===== src/rtl/dice_roller_bcd.sv =====
// Dice roller: per-button debounce, BCD roll counter that cycles N..1 while the
// button is held, and a saturating BCD running sum shown when not rolling.
module dice_roller_bcd #(
   parameter int DIGITS     = 3,
   parameter int DEB_CYCLES = 4
) (
   input  logic                clk,
   input  logic                rst,
   input  logic [5:0]          btn,
   input  logic                accum,
   input  logic                clear,
   output logic [4*DIGITS-1:0] result,
   output logic [2:0]          die,
   output logic                rolling,
   output logic                done,
   output logic                sat
);

   localparam int W = 4 * DIGITS;
   localparam logic [W-1:0] BCD_ONE   = {{(W-4){1'b0}}, 4'h1};
   localparam logic [W-1:0] BCD_NINES = {DIGITS{4'h9}};

   typedef enum logic [1:0] {
      S_IDLE = 2'd0,
      S_ROLL = 2'd1,
      S_DONE = 2'd2,
      S_LOCK = 2'd3
   } state_t;

   state_t       r_state;
   state_t       w_state_nxt;
   logic [5:0]   r_deb;
   logic [7:0]   r_deb_cnt [6];
   logic [2:0]   r_die;
   logic [W-1:0] r_cnt;
   logic [W-1:0] r_sum;
   logic         r_sat;
   logic [2:0]   w_first;
   logic [W:0]   w_add;

   // Die size in BCD; the 100 of a d100 truncates to 00 on a two-digit display.
   function automatic logic [W-1:0] die_size(input logic [2:0] d);
      logic [15:0] v;
      case (d)
         3'd0:    v = 16'h0004;
         3'd1:    v = 16'h0006;
         3'd2:    v = 16'h0008;
         3'd3:    v = 16'h0010;
         3'd4:    v = 16'h0020;
         3'd5:    v = 16'h0100;
         default: v = 16'h0004;
      endcase
      return v[W-1:0];
   endfunction

   function automatic logic [W-1:0] bcd_dec(input logic [W-1:0] v);
      logic [W-1:0] r;
      logic         b;
      r = v;
      b = 1'b1;
      for (int d = 0; d < DIGITS; d++) begin
         if (b) begin
            if (v[4*d +: 4] == 4'd0) begin
               r[4*d +: 4] = 4'd9;
            end else begin
               r[4*d +: 4] = v[4*d +: 4] - 4'd1;
               b = 1'b0;
            end
         end else begin
            r[4*d +: 4] = v[4*d +: 4];
         end
      end
      return r;
   endfunction

   // Returns {carry_out, sum}; carry_out means the sum overflowed DIGITS digits.
   function automatic logic [W:0] bcd_add(input logic [W-1:0] a, input logic [W-1:0] b);
      logic [W-1:0] s;
      logic         c;
      logic [4:0]   t;
      s = '0;
      c = 1'b0;
      for (int d = 0; d < DIGITS; d++) begin
         t = {1'b0, a[4*d +: 4]} + {1'b0, b[4*d +: 4]} + {4'd0, c};
         if (t > 5'd9) begin
            t = t + 5'd6;
            c = 1'b1;
         end else begin
            c = 1'b0;
         end
         s[4*d +: 4] = t[3:0];
      end
      return {c, s};
   endfunction

   function automatic logic [2:0] first_set(input logic [5:0] b);
      logic [2:0] r;
      r = 3'd0;
      for (int i = 5; i >= 0; i--) begin
         if (b[i]) begin
            r = 3'(i);
         end else begin
            r = r;
         end
      end
      return r;
   endfunction

   assign w_first = first_set(r_deb);
   assign w_add   = bcd_add(r_sum, r_cnt);

   // Debounce: a bit's level flips only after DEB_CYCLES straight differing samples.
   always_ff @(posedge clk) begin
      if (rst) begin
         r_deb <= 6'd0;
         for (int i = 0; i < 6; i++) begin
            r_deb_cnt[i] <= 8'd0;
         end
      end else begin
         for (int i = 0; i < 6; i++) begin
            if (btn[i] != r_deb[i]) begin
               if (r_deb_cnt[i] == 8'(DEB_CYCLES - 1)) begin
                  r_deb[i]     <= btn[i];
                  r_deb_cnt[i] <= 8'd0;
               end else begin
                  r_deb_cnt[i] <= r_deb_cnt[i] + 8'd1;
               end
            end else begin
               r_deb_cnt[i] <= 8'd0;
            end
         end
      end
   end

   // State register.
   always_ff @(posedge clk) begin
      if (rst) begin
         r_state <= S_IDLE;
      end else begin
         r_state <= w_state_nxt;
      end
   end

   // Next state; LOCK holds until every button is released.
   always_comb begin
      w_state_nxt = r_state;
      case (r_state)
         S_IDLE: begin
            if (|r_deb) w_state_nxt = S_ROLL;
            else        w_state_nxt = S_IDLE;
         end
         S_ROLL: begin
            if (!r_deb[r_die]) w_state_nxt = S_DONE;
            else               w_state_nxt = S_ROLL;
         end
         S_DONE: begin
            if (|r_deb) w_state_nxt = S_LOCK;
            else        w_state_nxt = S_IDLE;
         end
         S_LOCK: begin
            if (r_deb == 6'd0) w_state_nxt = S_IDLE;
            else               w_state_nxt = S_LOCK;
         end
         default: w_state_nxt = S_IDLE;
      endcase
   end

   // Die latch and roll counter; counter freezes on the edge leaving ROLL.
   always_ff @(posedge clk) begin
      if (rst) begin
         r_die <= 3'd0;
         r_cnt <= '0;
      end else begin
         case (r_state)
            S_IDLE: begin
               if (|r_deb) begin
                  r_die <= w_first;
                  r_cnt <= die_size(w_first);
               end else begin
                  r_die <= r_die;
                  r_cnt <= r_cnt;
               end
            end
            S_ROLL: begin
               if (r_deb[r_die]) begin
                  if (r_cnt == BCD_ONE) r_cnt <= die_size(r_die);
                  else                  r_cnt <= bcd_dec(r_cnt);
               end else begin
                  r_cnt <= r_cnt;
               end
            end
            default: begin
               r_die <= r_die;
               r_cnt <= r_cnt;
            end
         endcase
      end
   end

   // Running sum and sticky saturation flag; clear overrides the DONE update.
   always_ff @(posedge clk) begin
      if (rst) begin
         r_sum <= '0;
         r_sat <= 1'b0;
      end else if (clear) begin
         r_sum <= '0;
         r_sat <= 1'b0;
      end else if (r_state == S_DONE) begin
         if (!accum) begin
            r_sum <= r_cnt;
         end else if (w_add[W]) begin
            r_sum <= BCD_NINES;
            r_sat <= 1'b1;
         end else begin
            r_sum <= w_add[W-1:0];
         end
      end else begin
         r_sum <= r_sum;
      end
   end

   assign result  = (r_state == S_ROLL) ? r_cnt : r_sum;
   assign die     = r_die;
   assign rolling = (r_state == S_ROLL);
   assign done    = (r_state == S_DONE);
   assign sat     = r_sat;

endmodule


===== config.mk =====
export PLATFORM = ihp-sg13g2
export DESIGN_NAME = dice_roller_bcd
export DESIGN_NICKNAME = d
export VERILOG_FILES = /design/src/rtl/dice_roller_bcd.sv
export SDC_FILE = /design/constraint.sdc
export NUM_CORES = 1
export LEC_CHECK = 0
export BUFFER_PORTS_ARGS = -buffer_cell sg13g2_buf_1
export CORE_MARGIN = 24
export CORE_UTILIZATION = 48
export CTS_BUF_LIST = sg13g2_buf_4
export CTS_CLUSTER_DIAMETER = 80
export DETAILED_ROUTE_END_ITERATION = 10
export PLACE_DENSITY = 0.66
export SETUP_SLACK_MARGIN = 0.4
export SYNTH_ARGS = -nofsm -noshare
export SYNTH_HDL_FRONTEND = slang
export SYNTH_SLANG_ARGS = --single-unit

===== constraint.sdc =====
create_clock -name clk -period 2.8 [get_ports clk]
set_clock_uncertainty 0.05 [all_clocks]
set_input_delay 0.28 -clock clk [delete_from_list [all_inputs] [get_ports clk]]
set_output_delay 0.28 -clock clk [all_outputs]
set_load 0.02 [all_outputs]

===== ihp-sg13g2_excerpts/config.mk =====
# From ihp-sg13g2/config.mk (excerpt)
# The design's config.mk overrides what is set with ?=.
export DONT_USE_CELLS += \
sg13g2_lgcp_1 \
sg13g2_sighold \
sg13g2_slgcp_1 \
sg13g2_dfrbp_2
export CORE_MARGIN ?= 17.5
export PLACE_DENSITY ?= 0.65
export MIN_ROUTING_LAYER    ?= Metal2
export MAX_ROUTING_LAYER    ?= Metal5

===== ihp-sg13g2_excerpts/tech.lef =====
# From ihp-sg13g2/lef/sg13g2_tech.lef (excerpt)
LAYER Metal1
  TYPE ROUTING ;
  DIRECTION HORIZONTAL ;
  PITCH 0.42 ;
  WIDTH 0.16 ;
END Metal1
LAYER Metal2
  TYPE ROUTING ;
  DIRECTION VERTICAL ;
  PITCH 0.48 ;
  WIDTH 0.20 ;
END Metal2
LAYER Metal3
  TYPE ROUTING ;
  DIRECTION HORIZONTAL ;
  PITCH 0.42 ;
  WIDTH 0.20 ;
END Metal3
LAYER Metal4
  TYPE ROUTING ;
  DIRECTION VERTICAL ;
  PITCH 0.48 ;
  WIDTH 0.20 ;
END Metal4
LAYER Metal5
  TYPE ROUTING ;
  DIRECTION HORIZONTAL ;
  PITCH 0.42 ;
  WIDTH 0.20 ;
END Metal5
# From ihp-sg13g2/lef/sg13g2_stdcell.lef (excerpt)
SITE CoreSite
  CLASS CORE ;
  SIZE 0.48 BY 3.78 ;
END CoreSite

===== ihp-sg13g2_excerpts/setRC.tcl =====
# From ihp-sg13g2/setRC.tcl (excerpt)
# kohm/um and pF/um, for estimates until the routed wires are extracted.
set_layer_rc -layer Metal2 -resistance 2.53519E-03 -capacitance 1.69121E-04
set_layer_rc -layer Metal3 -resistance 1.54329E-03 -capacitance 1.82832E-04
set_layer_rc -layer Metal4 -resistance 6.31424E-04 -capacitance 1.66454E-04
set_layer_rc -layer Metal5 -resistance 6.84051E-04 -capacitance 8.57431E-05
set_wire_rc -signal -resistance 2.07259E-03 -capacitance 1.73072E-04
set_wire_rc -clock -resistance 2.48603E-03 -capacitance 1.44812E-04

===== ihp-sg13g2_excerpts/cells.lib =====
/* An excerpt, not the whole library; the values are those that the flow read. Cells: for some kinds
   of gate, the type with the most total area after synthesis (run 1). It also covers part of the
   worst setup path after synthesis (run 1). Some of that path's arcs have their delay table, with
   only the index points near the path's slews and loads. Of an arc's conditions, only those that
   set its delay on the path are kept. Further tables are examples, with their first few index
   points only. Everything else is left out. */
/* ihp-sg13g2/lib/sg13g2_stdcell_typ_1p20V_25C.lib */
library (sg13g2_stdcell_typ_1p20V_25C) {
  delay_model : table_lookup;
  capacitive_load_unit (1,pf);
  leakage_power_unit : "1pW";
  time_unit : "1ns";
  voltage_unit : "1V";
  nom_temperature : 25;
  nom_voltage : 1.2;
  operating_conditions (sg13g2_stdcell_typ_1p20V_25C) {
    process : 1;
    temperature : 25;
    voltage : 1.2;
  }
  lu_table_template (TIMING_DELAY_7x7ds1) {
    variable_1 : input_net_transition;
    variable_2 : total_output_net_capacitance;
  }
  power_lut_template (passive_POWER_7x1ds1) {
    variable_1 : input_transition_time;
  }
  cell (sg13g2_a21o_1) {
    area : 12.7008;
    pin (X) {
      direction : "output";
      function : "((A1*A2)+B1)";
      max_capacitance : 0.3;
      timing () {
        related_pin : "A2";
        timing_sense : positive_unate;
        timing_type : combinational;
        when : "!B1";
        cell_fall (TIMING_DELAY_7x7ds1) {
          index_1 ("0.0186, 0.0966, 0.174");
          index_2 ("0.001, 0.0234, 0.039");
          values ( \
            "0.100553, 0.165033, 0.201213", \
            "0.131804, 0.196942, 0.23306", \
            "0.153553, 0.220067, 0.256482" \
          );
        }
      }
    }
    pin (A1) {
      direction : "input";
      capacitance : 0.00271758;
    }
    pin (A2) {
      direction : "input";
      capacitance : 0.00280734;
    }
    pin (B1) {
      direction : "input";
      capacitance : 0.00263163;
    }
  }
  cell (sg13g2_and4_2) {
    area : 16.3296;
    pin (X) {
      direction : "output";
      function : "(A*B*C*D)";
      max_capacitance : 0.6;
      timing () {
        related_pin : "D";
        timing_sense : positive_unate;
        timing_type : combinational;
        cell_rise (TIMING_DELAY_7x7ds1) {
          index_1 ("0.0966, 0.174");
          index_2 ("0.001, 0.0468");
          values ( \
            "0.1966, 0.295924", \
            "0.218312, 0.318436" \
          );
        }
      }
    }
    pin (A) {
      direction : "input";
      capacitance : 0.00237367;
    }
    pin (B) {
      direction : "input";
      capacitance : 0.00249258;
    }
    pin (C) {
      direction : "input";
      capacitance : 0.00249039;
    }
    pin (D) {
      direction : "input";
      capacitance : 0.0024971;
    }
  }
  cell (sg13g2_buf_16) {
    area : 45.36;
    pin (X) {
      direction : "output";
      function : "A";
      max_capacitance : 4.8;
      timing () {
        related_pin : "A";
        timing_sense : positive_unate;
        timing_type : combinational;
        cell_rise (TIMING_DELAY_7x7ds1) {
          index_1 ("0.0186, 0.0966");
          index_2 ("0.001, 0.3744, 0.624");
          values ( \
            "0.0559696, 0.129942, 0.174003", \
            "0.09361, 0.168776, 0.212744" \
          );
        }
      }
    }
    pin (A) {
      direction : "input";
      capacitance : 0.0170499;
    }
  }
  cell (sg13g2_dfrbpq_1) {
    area : 48.9888;
    cell_leakage_power : 510.516;
    pin (Q) {
      direction : "output";
      function : "IQ";
      max_capacitance : 0.3;
      timing () {
        related_pin : "CLK";
        timing_sense : non_unate;
        timing_type : rising_edge;
        cell_rise (TIMING_DELAY_7x7ds1) {
          index_1 ("0.0186, 0.0966, 0.174");
          index_2 ("0.001, 0.0234");
          values ( \
            "0.156312, 0.221556", \
            "0.193883, 0.259702", \
            "0.219552, 0.28525" \
          );
        }
      }
    }
    pin (CLK) {
      direction : "input";
      capacitance : 0.00276968;
      internal_power () {
        rise_power (passive_POWER_7x1ds1) {
          index_1 ("0.0186, 0.0966, 0.174");
          values ( \
            "0.0110468, 0.0106605, 0.0106869" \
          );
        }
      }
    }
    pin (D) {
      direction : "input";
      capacitance : 0.00141962;
    }
    pin (RESET_B) {
      direction : "input";
      capacitance : 0.00508666;
    }
    ff (IQ,IQN) {
      clear : "RESET_B'";
      clocked_on : "CLK";
      next_state : "D";
    }
  }
  cell (sg13g2_nand2_1) {
    area : 7.2576;
    cell_leakage_power : 81.2456;
    pin (Y) {
      direction : "output";
      function : "!(A*B)";
      max_capacitance : 0.3;
    }
    pin (A) {
      direction : "input";
      capacitance : 0.00288593;
    }
    pin (B) {
      direction : "input";
      capacitance : 0.00297812;
    }
  }
  cell (sg13g2_nor2_1) {
    area : 7.2576;
    cell_leakage_power : 82.9235;
    pin (Y) {
      direction : "output";
      function : "!(A+B)";
      max_capacitance : 0.3;
    }
    pin (A) {
      direction : "input";
      capacitance : 0.00304068;
    }
    pin (B) {
      direction : "input";
      capacitance : 0.00291906;
    }
  }
  cell (sg13g2_nor4_2) {
    area : 21.7728;
    pin (Y) {
      direction : "output";
      function : "!(A+B+C+D)";
      max_capacitance : 0.6;
      timing () {
        related_pin : "C";
        timing_sense : negative_unate;
        timing_type : combinational;
        cell_rise (TIMING_DELAY_7x7ds1) {
          index_1 ("0.0186, 0.0966");
          index_2 ("0.001, 0.0468, 0.078");
          values ( \
            "0.0914896, 0.366506, 0.550948", \
            "0.115165, 0.392629, 0.577629" \
          );
        }
      }
    }
    pin (A) {
      direction : "input";
      capacitance : 0.00575888;
    }
    pin (B) {
      direction : "input";
      capacitance : 0.00571716;
    }
    pin (C) {
      direction : "input";
      capacitance : 0.00567206;
    }
    pin (D) {
      direction : "input";
      capacitance : 0.00553397;
    }
  }
  cell (sg13g2_o21ai_1) {
    area : 9.072;
    cell_leakage_power : 126.64;
    pin (Y) {
      direction : "output";
      function : "!((A1+A2)*B1)";
      max_capacitance : 0.3;
      timing () {
        related_pin : "A1";
        timing_sense : negative_unate;
        timing_type : combinational;
        cell_rise (TIMING_DELAY_7x7ds1) {
          index_1 ("0.0186, 0.0966");
          index_2 ("0.001, 0.0234, 0.039");
          values ( \
            "0.0668415, 0.223627, 0.330984", \
            "0.0953483, 0.256032, 0.363672" \
          );
        }
      }
    }
    pin (A1) {
      direction : "input";
      capacitance : 0.00337155;
    }
    pin (A2) {
      direction : "input";
      capacitance : 0.0033406;
    }
    pin (B1) {
      direction : "input";
      capacitance : 0.00320963;
    }
  }
  cell (sg13g2_or3_1) {
    area : 12.7008;
    pin (X) {
      direction : "output";
      function : "(A+B+C)";
      max_capacitance : 0.3;
      timing () {
        related_pin : "C";
        timing_sense : positive_unate;
        timing_type : combinational;
        cell_fall (TIMING_DELAY_7x7ds1) {
          index_1 ("0.0186, 0.0966, 0.174");
          index_2 ("0.001, 0.0234");
          values ( \
            "0.11264, 0.18736", \
            "0.141305, 0.216676", \
            "0.164365, 0.241043" \
          );
        }
      }
    }
    pin (A) {
      direction : "input";
      capacitance : 0.00259423;
    }
    pin (B) {
      direction : "input";
      capacitance : 0.00252763;
    }
    pin (C) {
      direction : "input";
      capacitance : 0.00240308;
    }
  }
  cell (sg13g2_xnor2_1) {
    area : 14.5152;
    cell_leakage_power : 194.767;
    pin (Y) {
      direction : "output";
      function : "!(A^B)";
      max_capacitance : 0.3;
    }
    pin (A) {
      direction : "input";
      capacitance : 0.00562179;
    }
    pin (B) {
      direction : "input";
      capacitance : 0.00508831;
    }
  }
}

; ---- Cells and area after synthesis (run 1), for the excerpt's cell types
[synth_cells_by_type]
columns = cell, count, area_um2
row1 = dfrbpq_1, 84, 4115.1
row2 = nor2_1, 97, 704.0
row3 = o21ai_1, 63, 571.5
row4 = nand2_1, 73, 529.8
row5 = xnor2_1, 32, 464.5
row6 = buf_16, 4, 181.4
row7 = a21o_1, 11, 139.7
row8 = or3_1, 4, 50.8
row9 = nor4_2, 1, 21.8
row10 = and4_2, 1, 16.3
row11 = other types (32), 340, 3668.1
row12 = total, 710, 10463.1

; ---- Worst setup path after synthesis (run 1), arc by arc
; Ideal clock, no wire load.
[synth_launch]
path_kind = register to register
launch_clk_at_ns = 0.0000
[synth_arcs]
columns = cell, pins, edges, input_slew_ns, load_pF, cell_delay_ns, t_out_ns
row1 = dfrbpq_1, CLK to Q, rise to rise, 0.0000, 0.0173, 0.1948, 0.1948
row2 = buf_16, A to X, rise to rise, 0.0798, 0.0333, 0.0920, 0.2868
row3 = nand2_2, A to Y, rise to fall, 0.0251, 0.0084, 0.0461, 0.3329
row4 = buf_8, A to X, fall to fall, 0.0424, 0.0348, 0.0863, 0.4193
row5 = o21ai_1, A1 to Y, fall to rise, 0.0292, 0.0039, 0.0908, 0.5101
row6 = buf_4, A to X, rise to rise, 0.0762, 0.0177, 0.1154, 0.6255
row7 = a21oi_1, A1 to Y, rise to fall, 0.0372, 0.0023, 0.0521, 0.6776
row8 = or3_1, C to X, fall to fall, 0.0379, 0.0036, 0.1282, 0.8059
row9 = buf_4, A to X, fall to fall, 0.0360, 0.0202, 0.0842, 0.8900
row10 = nor4_2, C to Y, fall to rise, 0.0309, 0.0115, 0.1584, 1.0485
row11 = nor2_2, A to Y, rise to fall, 0.1618, 0.0202, 0.1077, 1.1562
row12 = a21o_1, A2 to X, fall to fall, 0.0721, 0.0036, 0.1294, 1.2855
row13 = buf_4, A to X, fall to fall, 0.0299, 0.0148, 0.0774, 1.3629
row14 = a221oi_1, B2 to Y, fall to rise, 0.0268, 0.0026, 0.1242, 1.4872
row15 = and4_2, D to X, rise to rise, 0.1022, 0.0027, 0.2018, 1.6890
row16 = buf_2, A to X, rise to rise, 0.0417, 0.0159, 0.0900, 1.7790
row17 = o21ai_1, A1 to Y, rise to fall, 0.0446, 0.0090, 0.0903, 1.8693
row18 = a221oi_1, B1 to Y, fall to rise, 0.0810, 0.0014, 0.1205, 1.9898
[synth_path_end]
t_arrival_ns = 1.9898
t_required_ns = 2.6118
slack_ns = 0.6220

==> run summary, run 1 <==
### Critical path
• **data required time of the worst path** 2930 ps
• **worst setup path endpoint** r_sum[2]
• **critical path class** reg2reg
• **crit start category** register
• **worst setup path start** r_sum[2]
• **Crit Reg-Reg Startpoint** r_sum[2]
• **highest fanout seen on the critical path** 6
• **Worst Path Arrival** 2440 ps
• **crit path capture type** register
• **setup slack, reg-to-reg** 490 ps
• **length in cells of the worst reg-to-reg path** 15
• **reg2reg end** r_sum[2]

### Drt
• **WL/cell** 22.1 um
• **residual antenna-violating net count after detailed routing** 0
• **1st-iter DRT viols** 374
• **wire length reported by the detailed router** 19,000 um
• **wire length on Metal4** 852 um
• **iteration count of the initial detailed-routing pass** 5
• **total number of vias** 5,166
• **DRC violation count after routing** 0
• **wire length on Metal2** 9940 um
• **mean number of vias per cell** 6.03
• **routed wl Metal3** 8170 um

### Floorplanning
• **Initial Util** 0.494
• **count of pins on the block boundary** 28
• **number of tapcells** 0
• **standard-cell rows** 38
• **die extent in y** 196 um
• **placeable core area** 21,200 um2
• **Die X** 196 um
• **overall die area** 38,300 um2

### Timing
• **max-slew violation total from the final report** 0
• **smallest hold slack** 173 ps
• **RSZ-0062 raised after global routing** yes
• **maximum clock frequency** 0.432 GHz
• **final count of negative-setup-slack endpoints** 0
• **actual transition at the worst max-transition pin** 354 ps
• **hold violation total from the final report** 0
• **Tcrit/Tclk final** 0.826
• **final worst slack** 487 ps
• **pins over their fanout limit** 1
• **final total negative setup slack** 0 ps
• **relative max-transition margin** 0.859
• **clock period minus final worst setup slack** 2310 ps

### Synth
• **distinct cell type count after synthesis** 42
• **synth top area cells** dfrbpq_1 39%, nor2_1 6.7%, o21ai_1 5.5%, nand2_1 5.1%, xnor2_1 4.4%
• **area fraction in compound gates after synthesis** 0.138
• **fraction of the mapped netlist area in simple logic gates** 0.269
• **cells after synthesis** 710
• **cell taking the most area after synthesis** dfrbpq_1
• **share of the synthesized netlist area taken by xor and xnor gates** 0.0860
• **fraction of the yosys area taken by sequential cells** 0.393
• **main combinational cell family by area after synthesis** simple AND/OR/NAND/NOR gates
• **Yosys warnings** 1
• **post-synth top area share** 0.393
• **cell area after synthesis** 10,500 um2
• **mux share of post-synthesis cell area** 0.0281
• **flip-flop and latch count after synthesis** 84
• **Synth Area per Inst** 14.7 um2

### Power and ir drop
• **leakage component of the power** 657 nW
• **power density normalized to cell area** 210 nW/um2
• **worst vdd rail ir drop** 3.83 mV

### Finish
• **most common library cell in the layout ignoring fill and taps** nor2_1
• **P&R area growth vs syn** 7.87%
• **antenna diode count** 0
• **final cell area excluding filler cells** 11,300 um2
• **leading cell types in the layout, fill and taps excluded** 97 x nor2_1, 84 x tiehi, 82 x dfrbpq_1
• **final net count** 857
• **utilization after layout** 0.533
• **layout cell share with drive strength beyond 1** 0.0548

### Clocking
• **number of clock sinks** 84
• **clock input transition at the sequential cells of the worst setup and hold paths** 50 ps
• **CTS H-Tree Depth** 4
• **clock tree from TritonCTS** built
• **Clock Latency Late Sink** 300 ps
• **number of clock buffers inserted by TritonCTS** 17
• **CTS hold repair buffers** 0
• **master cell of the clock root buffer** buf_4
• **CTS max path bufs** 2

### GRT
• **GRT Overall Usage** 0.0664
• **number of global-route vias before repair** 5,002
• **total global routing overflow** 0
• **initial antenna violation count** 0
• **maximum number of pins on one net before global-route repair** 17
• **wire length of the first global-routing pass** 30,300 um

### Placed design
• **post-placement worst setup slack** 351 ps
• **post-DP HPWL** 14,600 um
• **placer congestion estimate** 0.494
• **cell area reported after detailed placement** 10,800 um2
• **# port buffers** 27

### Run
• **maxcap violations** 0

### Status
• **run status** finished with violations
• **failing checks** fanout limit

### Min path
• **worst hold path class** in2reg

## stage by stage
step / total power [W] / cells
2_1_floorplan: 0.00184 / 793
4_1_cts: 0.00239 / 845
3_3_place_gp: 0.00186 / 812
6_report: 0.00237 / 857
5_1_grt: 0.00247 / 857
3_5_place_dp: 0.00187 / 812
## critical path: stages, from the launching register on
cell	delay [ps]
dfrbpq_1	250
xnor2_1	200
a21oi_2	90
a21oi_1	200
a21o_1	170
a22oi_1	80
o21ai_1	110
buf_2	120
buf_1	80
buf_1	80
a21o_1	140
nand2_1	100
a221oi_1	180
a221oi_1	140
buf_2	120
nor2b_1	80
## Yosys cell counts (all sizes together)
library cell and count:
mux2 14, a221oi 12, mux4 1, or4 2, or3 4, inv 27
and2 13, nor3 31, dfrbpq 84, o21ai 63, nor4 17, nand3 33
a22oi 15, nand3b 5, tiehi 1, xnor2 32, xor2 30, nand4 10
nand2b 7, buf 52, a21oi 40, nor2 100, nor2b 13, a21o 12
and4 2, nand2 75, and3 4, or2 11
## where the power goes
part,switching [W],internal [W],total [W]
clock,0.000287,0.000234,0.000522
combinational,0.000127,0.0000662,0.000193
sequential,0.0000152,0.00164,0.00166
total,0.000430,0.00194,0.00237
## metal layers
| metal | global-route usage | share of wire | vias up |
|---|---|---|---|
| Metal5 | 0 | 0.00026 | - |
| Metal4 | 0.00137 | 0.045 | 2 |
| Metal3 | 0.104 | 0.43 | 167 |
| Metal2 | 0.168 | 0.52 | 2311 |
| Metal1 | - | - | 2686 |
## what timing repair did
| item | 4_1_cts | 5_1_grt |
|---|---|---|
| pin swaps | 1 | 7 |
| setup buffers | 4 | 12 |
| cloned | 0 | 0 |
| resized for setup | 0 | 6 |
| setup endpoints to repair | 7 | 13 |
## cell families (layout without fill, tap and decap cells)
logic type | Yosys count | in the layout
xor+xnor | 62 | 62
other cells | 1 | 84
compound gates | 142 | 142
simple gates | 327 | 327
mux | 15 | 15
flops | 84 | 84
buf+inv | 79 | 143
## state kept, by name (all words and copies together), names as in the netlist
register	count
r_sum	12
r_deb_cnt	48
r_state	2
die	3
sat	1
r_deb	6
r_cnt	12
## worst min-delay path by stage
| stage | from | end | cells after the start |
|---|---|---|---|
| after floorplan | r_deb_cnt[2][0] | r_deb_cnt[2][0] | 1 |
| after global placement | sat | sat | 2 |
| after detailed placement | r_deb_cnt[1][0] | r_deb_cnt[1][0] | 1 |
| after CTS | btn[1] | r_deb_cnt[1][1] | 3 |
| after global routing | btn[3] | r_deb_cnt[3][1] | 3 |
| final | btn[3] | r_deb_cnt[3][1] | 3 |
## final cells by class
class / instances / area [um2]
Sequential cell: 84 / 4120
Inverter: 27 / 152
Multi-Input combinational cell: 546 / 5450
Clock buffer: 17 / 247
Timing Repair Buffer: 87 / 646
Tie cell: 84 / 610
Fill cell: 1222 / 9880
Clock inverter: 12 / 65.3
Note: power is estimated with default switching activity, not from simulation.
==> inputs of run 2 (changes only) <==
--- a/config.mk
+++ b/config.mk
@@ -5,13 +5,14 @@
 export SDC_FILE = /design/constraint.sdc
 export NUM_CORES = 1
 export LEC_CHECK = 0
+export ABC_AREA = 1
 export BUFFER_PORTS_ARGS = -buffer_cell sg13g2_buf_1
 export CORE_MARGIN = 24
 export CORE_UTILIZATION = 48
 export CTS_BUF_LIST = sg13g2_buf_4
 export CTS_CLUSTER_DIAMETER = 80
 export DETAILED_ROUTE_END_ITERATION = 10
-export PLACE_DENSITY = 0.66
+export PLACE_DENSITY = 0.69
 export SETUP_SLACK_MARGIN = 0.4
 export SYNTH_ARGS = -nofsm -noshare
 export SYNTH_HDL_FRONTEND = slang
==> constraint.sdc (replaced) <==
create_clock -name clk -period 1.9 [get_ports clk]
set_clock_uncertainty 0.05 [all_clocks]
set_input_delay 0.19 -clock clk [delete_from_list [all_inputs] [get_ports clk]]
set_output_delay 0.19 -clock clk [all_outputs]
set_load 0.02 [all_outputs]
==> run 2 against run 1 <==
Setup slack worse by 850 ps. Global-route usage increased by 0.28 points. Critical path depth is 9 higher. Synthesized cell count down 8.0%. Non-clock buffer count grew 44. Fmax increased by 2.0%. Synthesized area fell by 15%. Worst hold slack lost 130 ps. Die area decreased by 11%. Wire length is 11% lower. Register-to-register slack worse by 850 ps. The flow finishes with violations (fanout limit, setup timing). Largest cell class unchanged.
==> run summary, run 2 <==
### Clocking
• **clock input transition at the sequential cells of the worst setup and hold paths** 50 ps
• **master cell of the clock root buffer** buf_4
• **number of clock sinks** 84
• **CTS H-Tree Depth** 4
• **clock tree from TritonCTS** built
• **number of clock buffers inserted by TritonCTS** 17
• **Clock Latency Late Sink** 290 ps
• **CTS max path bufs** 2

### Synth
• **area fraction in compound gates after synthesis** 0.139
• **main combinational cell family by area after synthesis** simple AND/OR/NAND/NOR gates
• **distinct cell type count after synthesis** 29
• **share of the synthesized netlist area taken by xor and xnor gates** 0.0245
• **fraction of the yosys area taken by sequential cells** 0.463
• **flip-flop and latch count after synthesis** 84
• **fraction of the mapped netlist area in simple logic gates** 0.291
• **Commonest cells post-synth** 98 x inv_1, 89 x nand2_1, 84 x dfrbpq_1
• **post-synth top area share** 0.463
• **cell area after synthesis** 8890 um2
• **mux share of post-synthesis cell area** 0
• **leading register cell type out of synthesis** dfrbpq_1
• **synth top area cells** dfrbpq_1 46%, nand2_1 7.3%, nor2_1 6.3%, a21oi_1 6.1%, inv_1 6.0%
• **cells after synthesis** 653
• **cell taking the most area after synthesis** dfrbpq_1
• **Yosys warnings** 1
• **most frequently used cell type in the post-synthesis netlist** inv_1
• **Synth Area per Inst** 13.6 um2

### Critical path
• **highest fanout seen on the critical path** 5
• **critical path class** reg2reg
• **CP most frequent cell** nand2_2
• **crit path capture type** register
• **data required time of the worst path** 2020 ps
• **family with the most delay on the worst path** simple AND/OR/NAND/NOR gates
• **standard cell with the maximum stage delay on the critical path** dfrbpq_2
• **slowest cell delay on critical path** 210 ps
• **ordered cell list for the critical path** nor2_2, o21ai_1, xnor2_1, nand2_2, nand2_2, nand2_2, nand2_2, nand2_2, buf_1, xnor2_1, nand3_1, buf_1, nand2_2, nand2_2, nand2_2, nand2_2, nand2_2, nand3_1, nand2_2, buf_1, buf_2, a21oi_2, o21ai_1, a21oi_1
• **crit start category** register
• **Worst Path Arrival** 2390 ps
• **buffer and inverter count on the worst path** 4

### Placed design
• **placer congestion estimate** 0.479
• **post-DP HPWL** 12,200 um
• **cell area reported after detailed placement** 9840 um2
• **# port buffers** 27
• **post-placement worst setup slack** -214 ps

### Power and ir drop
• **worst vdd rail ir drop** 7.38 mV
• **power density normalized to cell area** 353 nW/um2
• **leakage component of the power** 489 nW
• **total power** 0.00380 W

### GRT
• **maximum number of pins on one net before global-route repair** 17
• **number of global-route vias before repair** 4,762
• **initial antenna violation count** 0
• **total global routing overflow** 0
• **wire length of the first global-routing pass** 27,900 um
• **GRT Overall Usage** 0.0692

### Finish
• **final net count** 879
• **antenna diode count** 0
• **utilization after layout** 0.599
• **most common library cell in the layout ignoring fill and taps** buf_1
• **leading cell types in the layout, fill and taps excluded** 115 x buf_1, 104 x inv_1, 84 x tiehi
• **Top Registers** r_deb_cnt (48), r_cnt (12), r_sum (12)
• **layout cell share with drive strength beyond 1** 0.108
• **P&R area growth vs syn** 21.2%
• **max reg flops** 48
• **Most flops, register** r_deb_cnt
• **final cell area excluding filler cells** 10,800 um2

### Drt
• **WL/cell** 19.2 um
• **iteration count of the initial detailed-routing pass** 5
• **1st-iter DRT viols** 240
• **total number of vias** 4,893
• **DRC violation count after routing** 0
• **mean number of vias per cell** 5.57
• **residual antenna-violating net count after detailed routing** 0
• **wire length reported by the detailed router** 16,900 um

### Timing
• **relative max-transition margin** 0.879
• **maximum clock frequency** 0.441 GHz
• **actual transition at the worst max-transition pin** 302 ps
• **final worst slack** -368 ps
• **Tcrit/Tclk final** 1.19
• **hold violation total from the final report** 0
• **pins over their fanout limit** 1
• **final count of negative-setup-slack endpoints** 13
• **max-slew violation total from the final report** 0
• **RSZ-0062 raised after global routing** yes
• **clock period minus final worst setup slack** 2270 ps

### Floorplanning
• **number of tapcells** 0
• **overall die area** 33,900 um2
• **standard-cell rows** 35
• **Die X** 184 um
• **die extent in y** 184 um
• **count of pins on the block boundary** 28
• **placeable core area** 18,000 um2
• **Initial Util** 0.495

### Run
• **maxcap violations** 0

### Status
• **failing checks** fanout limit, setup timing
• **run status** finished with violations

### Min path
• **worst hold path class** in2reg

[run 2: cell count changes after synthesis, sizes merged, moves of 17 or more]
cell,change
nand3,-17
xor2,-23
nor2,-21
nand2,+34
buf,-35
a21oi,+21
xnor2,-24
inv,+72
nor3,+23
[run 2: cells by family (layout without fill, tap and decap cells)]
family	Yosys count	after routing
AOI/OAI and AO/OA	128	128
xor gates and xnor gates	15	15
buffers and inverters	116	259
DFF	84	84
other	1	84
and+or+nand+nor	309	309
[run 2: what timing repair did]
item | CTS | global route
setup buffers | 53 | 6
endpoints found under the setup margin | 32 | 34
pin swaps | 13 | 11
gates resized for setup | 29 | 25
hold endpoints to repair | 0 | 0
hold buffers | 0 | 0
[run 2: worst reg2reg max path, stage by stage, from the launching register on]
cell      delay, ps
dfrbpq_2        210
nor2_2           40
o21ai_1         180
xnor2_1         190
nand2_2          90
nand2_2          40
nand2_2          60
nand2_2          40
nand2_2          50
buf_1            70
xnor2_1          90
nand3_1         120
buf_1           100
nand2_2          40
nand2_2          50
nand2_2          30
nand2_2          60
nand2_2          50
nand3_1         140
nand2_2          70
buf_1            70
buf_2            80
a21oi_2          50
o21ai_1          50
a21oi_1          90
[run 2: worst paths after layout]
path | startpoint | endpoint | slack (ps) | cells past startpoint
max | r_cnt[1] | r_sum[11] | -370 | 24
min reg2reg | r_deb_cnt[1][0] | r_deb_cnt[1][0] | 220 | 1
min | btn[2] | r_deb[2] | 40 | 3
max reg2reg | r_cnt[1] | r_sum[11] | -370 | 24
[run 2: final cells by class]
type	count	area, um2
fillers	996	7200
multi-input cells	452	4130
flip-flops and latches	84	4130
repair buffers	131	1030
tie cells	84	610
inverters	99	555
clock buffers	17	247
clock inverters	12	65.3
[run 2: per-stage QoR]
stage | cells | TNS (ps) | hold WS, ps
finish | 879 | -4450 | 40.7
global route | 879 | -6550 | 11.3
CTS | 873 | -1940 | 20.1
detailed placement | 791 | -2310 | 208
global placement | 791 | -667 | 206
floorplan | 736 | -1090 | 196
[run 2: per-layer routing]
metal	wire length [um]	track usage
Metal2	8990	0.178
Metal3	7100	0.106
Metal4	761	0.00106
Metal5	13	0
[run 2: power breakdown]
group | switching (W) | internal [W] | total, W
Combinational | 0.000330 | 0.000207 | 0.000537
Sequential | 0.0000400 | 0.00246 | 0.00250
Clock | 0.000420 | 0.000346 | 0.000766
Total | 0.000790 | 0.00301 | 0.00380
==> inputs of run 3 (changes only) <==
--- a/config.mk
+++ b/config.mk
@@ -7,12 +7,14 @@
 export LEC_CHECK = 0
 export ABC_AREA = 1
 export BUFFER_PORTS_ARGS = -buffer_cell sg13g2_buf_1
+export CELL_PAD_IN_SITES_DETAIL_PLACEMENT = 1
+export CELL_PAD_IN_SITES_GLOBAL_PLACEMENT = 2
 export CORE_MARGIN = 24
-export CORE_UTILIZATION = 48
+export CORE_UTILIZATION = 36
 export CTS_BUF_LIST = sg13g2_buf_4
 export CTS_CLUSTER_DIAMETER = 80
 export DETAILED_ROUTE_END_ITERATION = 10
-export PLACE_DENSITY = 0.69
+export PLACE_DENSITY_LB_ADDON = 0.1
 export SETUP_SLACK_MARGIN = 0.4
 export SYNTH_ARGS = -nofsm -noshare
 export SYNTH_HDL_FRONTEND = slang
==> run 3 against run 2 <==
Count of clock-buffer cells in the layout is the same. Design area grew 8.3%. Critical path depth is the same. Power grew 5.7%. Sequential share of layout area shrank 2.9 points. Sequential power is essentially flat. Non-clock buffer count grew 61. Fmax grew 3.9%. Combinational power grew 35%. The run still ends with fanout limit, setup timing unresolved. First-iteration DRC count shrank 13%. Highest routed layer is now Metal4. Global-route usage shrank 0.55 points.
==> run summary, run 3 (synthesized netlist as in run 2, its figures left out) <==
### Status
• **run status** finished with violations
• **failing checks** fanout limit, setup timing

### Critical path
• **worst setup path endpoint** sat
• **Worst Path Arrival** 2320 ps
• **reg2reg end** sat
• **setup slack, reg-to-reg** -280 ps
• **highest fanout seen on the critical path** 3
• **critical path class** reg2reg
• **data required time of the worst path** 2030 ps
• **crit start category** register
• **Crit Reg-Reg Startpoint** r_cnt[0]
• **worst setup path start** r_cnt[0]
• **length in cells of the worst reg-to-reg path** 24
• **crit path capture type** register

### GRT
• **maximum number of pins on one net before global-route repair** 17
• **wire length of the first global-routing pass** 31,200 um
• **GRT Overall Usage** 0.0637
• **number of global-route vias before repair** 5,063
• **total global routing overflow** 0
• **initial antenna violation count** 0

### Timing
• **Tcrit/Tclk final** 1.15
• **max-slew violation total from the final report** 0
• **final worst slack** -283 ps
• **maximum clock frequency** 0.458 GHz
• **actual transition at the worst max-transition pin** 395 ps
• **smallest hold slack** 44.1 ps
• **RSZ-0062 raised after global routing** yes
• **pins over their fanout limit** 1
• **hold violation total from the final report** 0
• **clock period minus final worst setup slack** 2180 ps
• **final count of negative-setup-slack endpoints** 13
• **final total negative setup slack** -3260 ps
• **relative max-transition margin** 0.842

### Floorplanning
• **Initial Util** 0.375
• **placeable core area** 23,700 um2
• **die extent in y** 205 um
• **number of tapcells** 0
• **overall die area** 42,100 um2
• **Die X** 205 um
• **count of pins on the block boundary** 28
• **standard-cell rows** 40

### Finish
• **leading cell types in the layout, fill and taps excluded** 147 x buf_1, 99 x inv_1, 84 x tiehi
• **most common library cell in the layout ignoring fill and taps** buf_1
• **antenna diode count** 0
• **Top Registers** r_deb_cnt (48), r_cnt (12), r_sum (12)
• **filler cell count in the final layout** 1,806
• **final net count** 940
• **layout cell share with drive strength beyond 1** 0.169
• **Most flops, register** r_deb_cnt
• **P&R area growth vs syn** 31.3%
• **max reg flops** 48

### Power and ir drop
• **total power** 0.00402 W
• **worst vdd rail ir drop** 6.43 mV
• **proportion of total power due to net switching** 0.224
• **combinational cell fraction of total power** 0.180
• **leakage component of the power** 697 nW
• **internal power consumption** 0.00312 W
• **portion of total power attributed to sequential cells** 0.623
• **power density normalized to cell area** 344 nW/um2
• **reported net switching power** 0.000901 W
• **clock network fraction of design power** 0.198

### Drt
• **DRC violation count after routing** 0
• **total number of vias** 4,963
• **1st-iter DRT viols** 208
• **residual antenna-violating net count after detailed routing** 0
• **WL/cell** 22.0 um
• **iteration count of the initial detailed-routing pass** 4
• **mean number of vias per cell** 5.28
• **wire length reported by the detailed router** 20,700 um

### Clocking
• **clock input transition at the sequential cells of the worst setup and hold paths** 50 ps
• **number of clock sinks** 84
• **CTS hold repair buffers** 0
• **CTS max path bufs** 2
• **master cell of the clock root buffer** buf_4
• **clock tree from TritonCTS** built
• **number of clock buffers inserted by TritonCTS** 17
• **CTS H-Tree Depth** 4
• **Clock Latency Late Sink** 310 ps

### Placed design
• **post-DP HPWL** 14,100 um
• **post-placement worst setup slack** -216 ps
• **# port buffers** 27
• **placer congestion estimate** 0.483

### Run
• **maxcap violations** 0

### Min path
• **worst hold path class** in2reg

==> run 3: metal layers <==
| layer | vias to the layer above | part of all wire | wire (um) | track usage |
|---|---|---|---|---|
| Metal1 | 2682 | - | - | - |
| Metal2 | 2219 | 0.58 | 12000 | 0.166 |
| Metal3 | 62 | 0.40 | 8260 | 0.0968 |
| Metal4 | 0 | 0.020 | 422 | 0 |
| Metal5 | - | 0 | 0 | 0 |
==> run 3: per-stage QoR <==
| step | area, um2 | cells | util |
|---|---|---|---|
| global placement | 9900 | 799 | 0.417 |
| global route | 11700 | 940 | 0.492 |
| CTS | 10900 | 896 | 0.460 |
| finish | 11700 | 940 | 0.492 |
| detailed placement | 9900 | 799 | 0.417 |
| floorplan | 9510 | 736 | - |
==> run 3: worst min path at each step <==
| stage | startpoint | to | slack (ps) | cells past startpoint |
|---|---|---|---|---|
| final | btn[0] | r_deb[0] | 40 | 3 |
| after global routing | btn[0] | r_deb[0] | 30 | 3 |
| after CTS | btn[0] | r_deb[0] | 20 | 3 |
| after detailed placement | r_deb_cnt[3][0] | r_deb_cnt[3][0] | 210 | 1 |
| after global placement | r_deb_cnt[3][0] | r_deb_cnt[3][0] | 210 | 1 |
| after floorplan | r_deb_cnt[0][0] | r_deb_cnt[0][0] | 200 | 1 |
==> run 3: power by group through the flow <==
stage / sequential, W / clock (W) / combinational [W]
6_report: 0.00250 / 0.000794 / 0.000723
5_1_grt: 0.00250 / 0.000905 / 0.000797
4_1_cts: 0.00250 / 0.000828 / 0.000562
3_5_place_dp: 0.00253 / 0 / 0.000448
3_3_place_gp: 0.00253 / 0 / 0.000441
2_1_floorplan: 0.00252 / 0 / 0.000329
==> run 3: area by class of cell <==
class                           instances  area (um2)  area share
Multi-Input combinational cell        452        4290       0.367
Sequential cell                        84        4130       0.354
Clock buffer                           17         247      0.0211
Tie cell                               84         610      0.0522
Inverter                               99         579      0.0496
Timing Repair Buffer                  192        1750       0.150
Clock inverter                         12        65.3     0.00560
==> run 3: repair_timing <==
item                                    4_1_cts  5_1_grt
pin swaps                                    12       22
gates cloned                                  0        0
resized for setup                            53       78
endpoints found under the setup margin       37       37
setup buffers                                68       44
==> run 3: worst max-delay path, stage by stage, from the launching register on <==
cell and delay, ps:
dfrbpq_2 200, nand2_2 60, o21ai_1 160, nand2_1 120
nand3_1 60, nand2_2 70, nand2_2 40, nand2_2 50
nand2_2 40, nand2_2 60, nand2_2 40, buf_1 70
nand4_1 120, nand3_1 110, nand2_2 60, nand2_2 40
nand2_2 40, nand2_2 40, nand2_2 70, nand3_1 80
nand3b_1 130, nand2_2 60, nand3_1 120, buf_1 100
a21oi_1 60
